<file path="src/rtl/cla_pkg.sv">
// Shared constants and helpers for the pipelined carry-lookahead adder/subtractor.
package cla_pkg;

  localparam int unsigned GROUP_W = 4;

  function automatic int unsigned num_groups(input int unsigned width);
    return width / GROUP_W;
  endfunction

endpackage

</file>
<file path="src/rtl/cla_group4.sv">
// One 4-bit lookahead group: group propagate/generate and the three carries inside the group.
module cla_group4
  import cla_pkg::*;
(
  input  logic [GROUP_W-1:0] p_i,
  input  logic [GROUP_W-1:0] g_i,
  input  logic               ci_i,
  output logic               gp_o,
  output logic               gg_o,
  output logic [GROUP_W-2:0] c_o
);

  assign gp_o = &p_i;
  assign gg_o = g_i[3]
              | (p_i[3] & g_i[2])
              | (p_i[3] & p_i[2] & g_i[1])
              | (p_i[3] & p_i[2] & p_i[1] & g_i[0]);

  assign c_o[0] = g_i[0] | (p_i[0] & ci_i);
  assign c_o[1] = g_i[1] | (p_i[1] & g_i[0]) | (p_i[1] & p_i[0] & ci_i);
  assign c_o[2] = g_i[2] | (p_i[2] & g_i[1]) | (p_i[2] & p_i[1] & g_i[0])
                | (p_i[2] & p_i[1] & p_i[0] & ci_i);

endmodule

</file>
<file path="src/rtl/cla_addsub_pipe.sv">
// Valid/ready pipelined add/subtract: input register, optional mid register, lookahead sum into output register.
module cla_addsub_pipe
  import cla_pkg::*;
#(
  parameter int unsigned WIDTH    = 16,
  parameter int unsigned PIPE_MID = 0
) (
  input  logic             clk,
  input  logic             rst_n,
  input  logic             in_valid,
  output logic             in_ready,
  input  logic [WIDTH-1:0] a,
  input  logic [WIDTH-1:0] b,
  input  logic             cin,
  input  logic             sub,
  output logic             out_valid,
  input  logic             out_ready,
  output logic [WIDTH-1:0] sum,
  output logic             cout,
  output logic             ovf
);

  localparam int unsigned NG = num_groups(WIDTH);

  if ((WIDTH < GROUP_W) || ((WIDTH % GROUP_W) != 0)) begin : g_bad_width
    $error("cla_addsub_pipe: WIDTH must be a multiple of 4 and at least 4");
  end

  logic             s0_v_q;
  logic [WIDTH-1:0] s0_a_q;
  logic [WIDTH-1:0] s0_b_q;
  logic             s0_c_q;
  logic [WIDTH-1:0] s0_b_d;
  logic             s0_c_d;

  logic             s1_v;
  logic [WIDTH-1:0] s1_p;
  logic [WIDTH-1:0] s1_g;
  logic             s1_c;
  logic             s1_ready;
  logic             s2_ready;

  logic             out_valid_q;
  logic [WIDTH-1:0] sum_q;
  logic             cout_q;
  logic             ovf_q;
  logic [WIDTH-1:0] sum_d;
  logic             cout_d;
  logic             ovf_d;

  assign s2_ready = !out_valid_q || out_ready;
  assign in_ready = !s0_v_q || s1_ready;

  // Subtraction is folded in here so later stages only ever add.
  assign s0_b_d = b ^ {WIDTH{sub}};
  assign s0_c_d = cin ^ sub;

  always_ff @(posedge clk or negedge rst_n) begin
    if (!rst_n) begin
      s0_v_q <= 1'b0;
      s0_a_q <= '0;
      s0_b_q <= '0;
      s0_c_q <= 1'b0;
    end else if (in_ready) begin
      s0_v_q <= in_valid;
      if (in_valid) begin
        s0_a_q <= a;
        s0_b_q <= s0_b_d;
        s0_c_q <= s0_c_d;
      end
    end
  end

  if (PIPE_MID != 0) begin : g_mid
    logic             v_q;
    logic [WIDTH-1:0] p_q;
    logic [WIDTH-1:0] g_q;
    logic             c_q;
    logic [WIDTH-1:0] p_d;
    logic [WIDTH-1:0] g_d;

    assign p_d      = s0_a_q ^ s0_b_q;
    assign g_d      = s0_a_q & s0_b_q;
    assign s1_ready = !v_q || s2_ready;

    always_ff @(posedge clk or negedge rst_n) begin
      if (!rst_n) begin
        v_q <= 1'b0;
        p_q <= '0;
        g_q <= '0;
        c_q <= 1'b0;
      end else if (s1_ready) begin
        v_q <= s0_v_q;
        if (s0_v_q) begin
          p_q <= p_d;
          g_q <= g_d;
          c_q <= s0_c_q;
        end
      end
    end

    assign s1_v = v_q;
    assign s1_p = p_q;
    assign s1_g = g_q;
    assign s1_c = c_q;
  end else begin : g_no_mid
    assign s1_ready = s2_ready;
    assign s1_v     = s0_v_q;
    assign s1_p     = s0_a_q ^ s0_b_q;
    assign s1_g     = s0_a_q & s0_b_q;
    assign s1_c     = s0_c_q;
  end

  logic [NG-1:0]              grp_p;
  logic [NG-1:0]              grp_g;
  logic [NG:0]                grp_c;
  logic [NG-1:0][GROUP_W-2:0] int_c;
  logic [WIDTH:0]             carry;
  logic                       la_acc;
  logic                       la_pand;

  for (genvar k = 0; k < NG; k++) begin : g_grp
    cla_group4 u_grp (
      .p_i  (s1_p[GROUP_W*k +: GROUP_W]),
      .g_i  (s1_g[GROUP_W*k +: GROUP_W]),
      .ci_i (grp_c[k]),
      .gp_o (grp_p[k]),
      .gg_o (grp_g[k]),
      .c_o  (int_c[k])
    );
  end

  // Second-level lookahead: each group carry is its own sum of products over lower groups.
  always_comb begin
    grp_c    = '0;
    la_acc   = 1'b0;
    la_pand  = 1'b1;
    grp_c[0] = s1_c;
    for (int unsigned k = 1; k <= NG; k++) begin
      la_acc  = 1'b0;
      la_pand = 1'b1;
      for (int unsigned j = 0; j < k; j++) begin
        la_acc  = la_acc | (la_pand & grp_g[k-1-j]);
        la_pand = la_pand & grp_p[k-1-j];
      end
      grp_c[k] = la_acc | (la_pand & s1_c);
    end
  end

  always_comb begin
    carry = '0;
    for (int unsigned k = 0; k < NG; k++) begin
      carry[GROUP_W*k] = grp_c[k];
      for (int unsigned m = 0; m < GROUP_W - 1; m++) begin
        carry[GROUP_W*k + m + 1] = int_c[k][m];
      end
    end
    carry[WIDTH] = grp_c[NG];
  end

  assign sum_d  = s1_p ^ carry[WIDTH-1:0];
  assign cout_d = carry[WIDTH];
  assign ovf_d  = carry[WIDTH] ^ carry[WIDTH-1];

  always_ff @(posedge clk or negedge rst_n) begin
    if (!rst_n) begin
      out_valid_q <= 1'b0;
      sum_q       <= '0;
      cout_q      <= 1'b0;
      ovf_q       <= 1'b0;
    end else if (s2_ready) begin
      out_valid_q <= s1_v;
      if (s1_v) begin
        sum_q  <= sum_d;
        cout_q <= cout_d;
        ovf_q  <= ovf_d;
      end
    end
  end

  assign out_valid = out_valid_q;
  assign sum       = sum_q;
  assign cout      = cout_q;
  assign ovf       = ovf_q;

endmodule

</file>
<file path="config.mk">
export PLATFORM = asap7
export DESIGN_NAME = cla_addsub_pipe
export DESIGN_NICKNAME = d
export VERILOG_FILES = /design/src/rtl/cla_pkg.sv /design/src/rtl/cla_group4.sv /design/src/rtl/cla_addsub_pipe.sv
export SDC_FILE = /design/constraint.sdc
export NUM_CORES = 1
export LEC_CHECK = 0
export BUFFER_PORTS_ARGS = -buffer_cell BUFx2_ASAP7_75t_R
export CAP_MARGIN = 15
export CORE_MARGIN = 0.75
export CORE_UTILIZATION = 40
export CORNER = WC
export CTS_BUF_LIST = BUFx16f_ASAP7_75t_R
export DETAILED_ROUTE_END_ITERATION = 8
export PLACE_DENSITY_LB_ADDON = 0.05
export SYNTH_ARGS = -nofsm -noshare
export SYNTH_HDL_FRONTEND = slang
export SYNTH_SLANG_ARGS = --single-unit
</file>
<file path="constraint.sdc">
# times in ps, capacitances in fF
create_clock -name clk -period 700 [get_ports clk]
set_clock_uncertainty 5 [all_clocks]
set_input_delay 70 -clock clk [delete_from_list [all_inputs] [get_ports clk]]
set_output_delay 70 -clock clk [all_outputs]
set_load 1 [all_outputs]
</file>
Word-level counts from Yosys, hierarchy flattened. Index checks and enable logic that the tools add are counted. Widths: inputs -> output; s select.

Add/subtract/negate cells: 0. Multiply operators: 0. Div/mod/pow operators: 0. Magnitude comparators: 0. Equality and inequality tests: 0. Shifts and indexed selects: 0. Mux-type cells: 0. Bitwise logic cells: 124. Reductions and logical operators: 10.

Operators by type and width (number): $and 1x1->1 (72); $xor 16x16->16 (3); $or 1x1->1 (46); $and 16x16->16 (1); $reduce_and 4->1 (4); $reduce_and 2->1 (2); $logic_not 1->1 (2); $logic_or 1x1->1 (2); $xor 1x1->1 (2).

Bits in registers: 53. Latch bits: 0. RAM bits: 0. ROM bits: 0. Output and inout port bits: 20. Word-level logic and storage cells: 142. Memories kept: 0.

Longest topological paths before layout.
Depth in word-level cells: 12. Mapped depth: 10. Gate-level depth less buffers: 8.

Hierarchy. A second synthesis with hierarchy kept.

Cell total of the unflattened synthesis: 309. Area total of the unflattened synthesis: 46.671 um2.

By module, submodules not included: cla_addsub_pipe (times used 1, cells an instance 273, area each 42.763 um2, sequential area each 20.091 um2); cla_group4 (times used 4, cells an instance 9, area each 0.977 um2, sequential area each 0.000 um2).

Worst setup path before layout. OpenSTA, ideal clock, no wires.

Kind: reg-to-reg. Start point: reg s0_b_q[4]. End point: reg sum_q[13], in the netlist sum[13]. Library setup time: 34.8 ps. Arrival: 505.8 ps. Data required time: 660.2 ps. Slack: 154.5 ps. Stages on the path, launching flop included: 10. Period minus slack after synthesis: 545.5 ps. Cells stage by stage: DFFASRHQNx1 XNOR2x2 OR4x1 OR3x2 OA211x2 BUFx6f FAx1 XOR2x2 AND2x2 AO21x1.

Cells in the longest elaborated chain, start to end: 10.

Ends and longest elaborated chain: start: declaration (RTL line cla_addsub_pipe.sv:31) `logic [WIDTH-1:0] s0_b_q;`; start signal: assignment (RTL line cla_addsub_pipe.sv:62) `s0_b_q <= '0;`; start signal: assignment (RTL line cla_addsub_pipe.sv:68) `s0_b_q <= s0_b_d;`; $and 16x16->16 (RTL line cla_addsub_pipe.sv:110) `assign s1_g = s0_a_q & s0_b_q;`; $and 1x1->1 (RTL line cla_group4.sv:17) `| (p_i[3] & p_i[2] & p_i[1] & g_i[0]);`; $or 1x1->1 (RTL line cla_group4.sv:17); $and 1x1->1 (RTL line cla_addsub_pipe.sv:143) `la_acc = la_acc | (la_pand & grp_g[k-1-j]);`; $or 1x1->1 (2 in a row) (RTL line cla_addsub_pipe.sv:143); $or 1x1->1 (*) (RTL line cla_addsub_pipe.sv:146) `grp_c[k] = la_acc | (la_pand & s1_c);`; $and 1x1->1 (*) (RTL line cla_group4.sv:19) `assign c_o[0] = g_i[0] | (p_i[0] & ci_i);`; $or 1x1->1 (*) (RTL line cla_group4.sv:19); $xor 16x16->16 (*) (RTL line cla_addsub_pipe.sv:161) `assign sum_d = s1_p ^ carry[WIDTH-1:0];`; end signal: assignment (RTL line cla_addsub_pipe.sv:174) `sum_q <= sum_d;`; end: declaration (RTL line cla_addsub_pipe.sv:44) `logic [WIDTH-1:0] sum_q;`.

Mark *: on every way between the ends. The rest lies on a longest branch, timed or not. A chain may end at the register's enable or synchronous reset.

Final worst setup path.
Start point: reg s0_a_q[1]. End point: reg sum_q[13], in the netlist sum[13].

Cells in the longest elaborated chain, start to end: 10.

Ends and longest elaborated chain: start: declaration (RTL line cla_addsub_pipe.sv:30) `logic [WIDTH-1:0] s0_a_q;`; start signal: assignment (RTL line cla_addsub_pipe.sv:61) `s0_a_q <= '0;`; start signal: assignment (RTL line cla_addsub_pipe.sv:67) `s0_a_q <= a;`; $and 16x16->16 / $xor 16x16->16 (equally long branches) (RTL line cla_addsub_pipe.sv:110, cla_addsub_pipe.sv:109); $and 1x1->1 (on tied branches) (RTL line cla_group4.sv:16, cla_group4.sv:17); $or 1x1->1 / $and 1x1->1 (equally long branches) (RTL line cla_group4.sv:16, cla_group4.sv:17); $or 1x1->1 (RTL line cla_group4.sv:17); $and 1x1->1 (RTL line cla_addsub_pipe.sv:143); $or 1x1->1 (RTL line cla_addsub_pipe.sv:143); $or 1x1->1 (*) (RTL line cla_addsub_pipe.sv:146); $and 1x1->1 (*) (RTL line cla_group4.sv:19); $or 1x1->1 (*) (RTL line cla_group4.sv:19); $xor 16x16->16 (*) (RTL line cla_addsub_pipe.sv:161).

Marks and branches as above.

==> out/qor.yml <==
cts:
  cts_resized: 0
  clock_latency_ps: 58
  htree_levels: 2
  cts_setup_buffers: 0
  path_clk_slew_ps: 19
  hold_buffers: 0
  clk_path_buf_depth: 2
  root_buffer: "BUFx16f"
  cts_tree: "built"
  cts_buffers: 5
  clock_sinks: 53
drt:
  drc: 0
  drt_first_iter_violations: 54
  post_drt_wl_per_cell_um: 1.63
  wirelength_um: 818
  first_pass_iters: 4
  dr_wl_m3_um: 333
  routed_via_density: 6.06
  m4_length_um: 55
  ant_nets: 0
  wl_m2_um: 409
  vias: 3036
timing:
  post-route-min-period_ps: 562
  max_slew_margin_pct: 18.9
  min_period_over_period_pct: 80.3
  finalSetupTns_ps: 0
  finalSetupViolations: 0
  worst_pin_slew_ps: 260
  max_clock_freq_ghz: 1.78
  hold_ws_ps: 25.4
  grt_setup_unrepaired: "no"
  hold_viol_final: 0
  setup_slack_ps: 138
  drv_slew: 0
setup_path:
  crit_type: "reg -> reg"
  arrival_ps: 583
  crit_fanout: 6
  end_kind: "flop"
  start_kind: "flop"
  cp.required_ps: 721
outcome:
  outcome: "complete, no violations"
grt:
  overflow: 0
  grt_pass1_wl_um: 1340
  grt_usage_pct: 6.85
  grt_max_degree: 38
  grt_pass1_vias: 2820
floorplan:
  start_util_pct: 40.9
  dieArea_sq_um: 156
  rows: 40
  die_w_um: 12.5
  io_pins: 58
  core_area_sq_um: 118
  dieHeight_um: 12.5
place:
  post-dp-hpwl_um: 638
  place_area_sq_um: 55.9
  gp_congestion: 0.535
  dpl_worst_slack_ps: 141
  io_buffers: 57
  placed_cells: 494
logic_synthesis:
  yosysSeqAreaShare_pct: 41.5
  synth_top_flop_cell: "DFFASRHQNx1"
  syn_inst: 320
  synth_area_sq_um: 48.4
  synth.distinct_cells: 33
  ys_async_sr_fraction_pct: 100
  yosys_register_bits: 53
  syn_avg_cell_area_sq_um: 0.151
  yosysWarnings: 1
cells_and_area:
  num_antenna_cells: 0
  final_area_sq_um: 57.6
  drive_above_1_share_pct: 41.8
  final_nets: 463
  final_util_pct: 48.7
  area_delta_synth_final_pct: 19.0
  n_fill_cell: 639
  finalNonFillerCells: 501
job:
  cap_viol_max_count: 0
pwr:
  p_leak_nw: 492
  ir_drop_mv: 2.28
  power.density_nw_per_um2: 5120
  power_mw: 0.295
min_path:
  hp-class: "in -> reg"
sequential cells by signal (all words and copies together), names as in the netlist:
name and flops:
cout 1, s0_c_q 1, s0_v_q 1, s0_b_q 16, s0_a_q 16, ovf 1, out_valid 1, sum 16
logic make-up after synthesis:
| kind of cell | synth area share, % |
|---|---|
| DFF | 41.5 |
| other | 0.0904 |
| xor gates and xnor gates | 13.6 |
| AOI/OAI and AO/OA | 19.0 |
| adders and majority gates | 3.86 |
| and+or+nand+nor | 16.5 |
| buffers and inverters | 5.51 |
worst paths after layout:
check                                 startpoint               endpoint  slack [ps]  cells past startpoint
max in group asynchronous                  rst_n     sum[6]$_DFFE_PN0P_         469                      2
min                                    out_ready  out_valid$_DFFE_PN0P_          25                      2
min reg2reg                out_valid$_DFFE_PN0P_  out_valid$_DFFE_PN0P_          90                      1
max reg2reg                s0_a_q[1]$_DFFE_PN0P_    sum[13]$_DFFE_PN0P_         138                      8
max                        s0_a_q[1]$_DFFE_PN0P_    sum[13]$_DFFE_PN0P_         138                      8
min in group asynchronous                  rst_n  s0_b_q[2]$_DFFE_PN0P_          57                      1
area by class of cell:
cell class | instances | area, sq um | share of cell area, %
well taps | 80 | 2.33 | 4.05
clock buffers | 5 | 1.60 | 2.78
repair buffers | 59 | 4.30 | 7.47
multi-input cells | 221 | 25.6 | 44.4
flip-flops and latches | 53 | 20.1 | 34.9
clock inverters | 2 | 0.131 | 0.228
tie cells | 53 | 2.32 | 4.02
inverters | 28 | 1.22 | 2.13
cell usage after synthesis (4+ instances only):
master	n	area, sq um
MAJx2	8	1.05
INVx1	28	1.22
XOR2x2	25	4.01
AOI221x1	4	0.816
NOR2x1	20	1.75
AND3x1	5	0.437
BUFx2	13	0.948
AND2x2	15	1.31
OA22x2	5	0.729
AO21x1	30	2.62
NAND2x1	29	2.54
OA31x2	4	0.875
XNOR2x2	16	2.57
OA21x2	23	2.35
FAx1	4	0.816
OA211x2	5	0.583
OR2x2	6	0.525
DFFASRHQNx1	53	20.1
critical path: stages, from the launching register on:
cell         delay (ps)
DFFASRHQNx1         127
OA22x2               56
OA211x2              63
OR3x2                67
OA211x2              74
FAx1                 43
XOR2x2               43
AND2x2               28
AO21x1               23
where the power goes:
group	switching, mW	internal (mW)	total [mW]
combinational	0.0512	0.0714	0.123
clock	0.0256	0.0393	0.0650
sequential	0.0165	0.0902	0.107
total	0.0934	0.201	0.295
metal layers:
layer  share of wire, %  GRT usage [%]
M7                    0              0
M6                    0              0
M5                  2.4           1.90
M4                  6.7           2.17
M3                   41           11.4
M2                   50           18.6
cell usage in the layout (no fill, tap or decap), drive strengths merged, types with 4 or more instances in the layout:
cell,Yosys,routed
BUF,17,64
DFFASRHQN,53,53
TIEHI,1,53
AO21,30,30
INV,28,30
NAND2,29,29
XOR2,25,25
OA21,23,23
NOR2,20,20
XNOR2,16,16
AND2,15,15
MAJ,8,8
OR2,7,7
OA211,5,5
OA22,5,5
AND3,5,5
OA31,4,4
AOI221,4,4
FA,4,4
OR3,4,4
No activity file was read; power rests on OpenSTA's default activity.
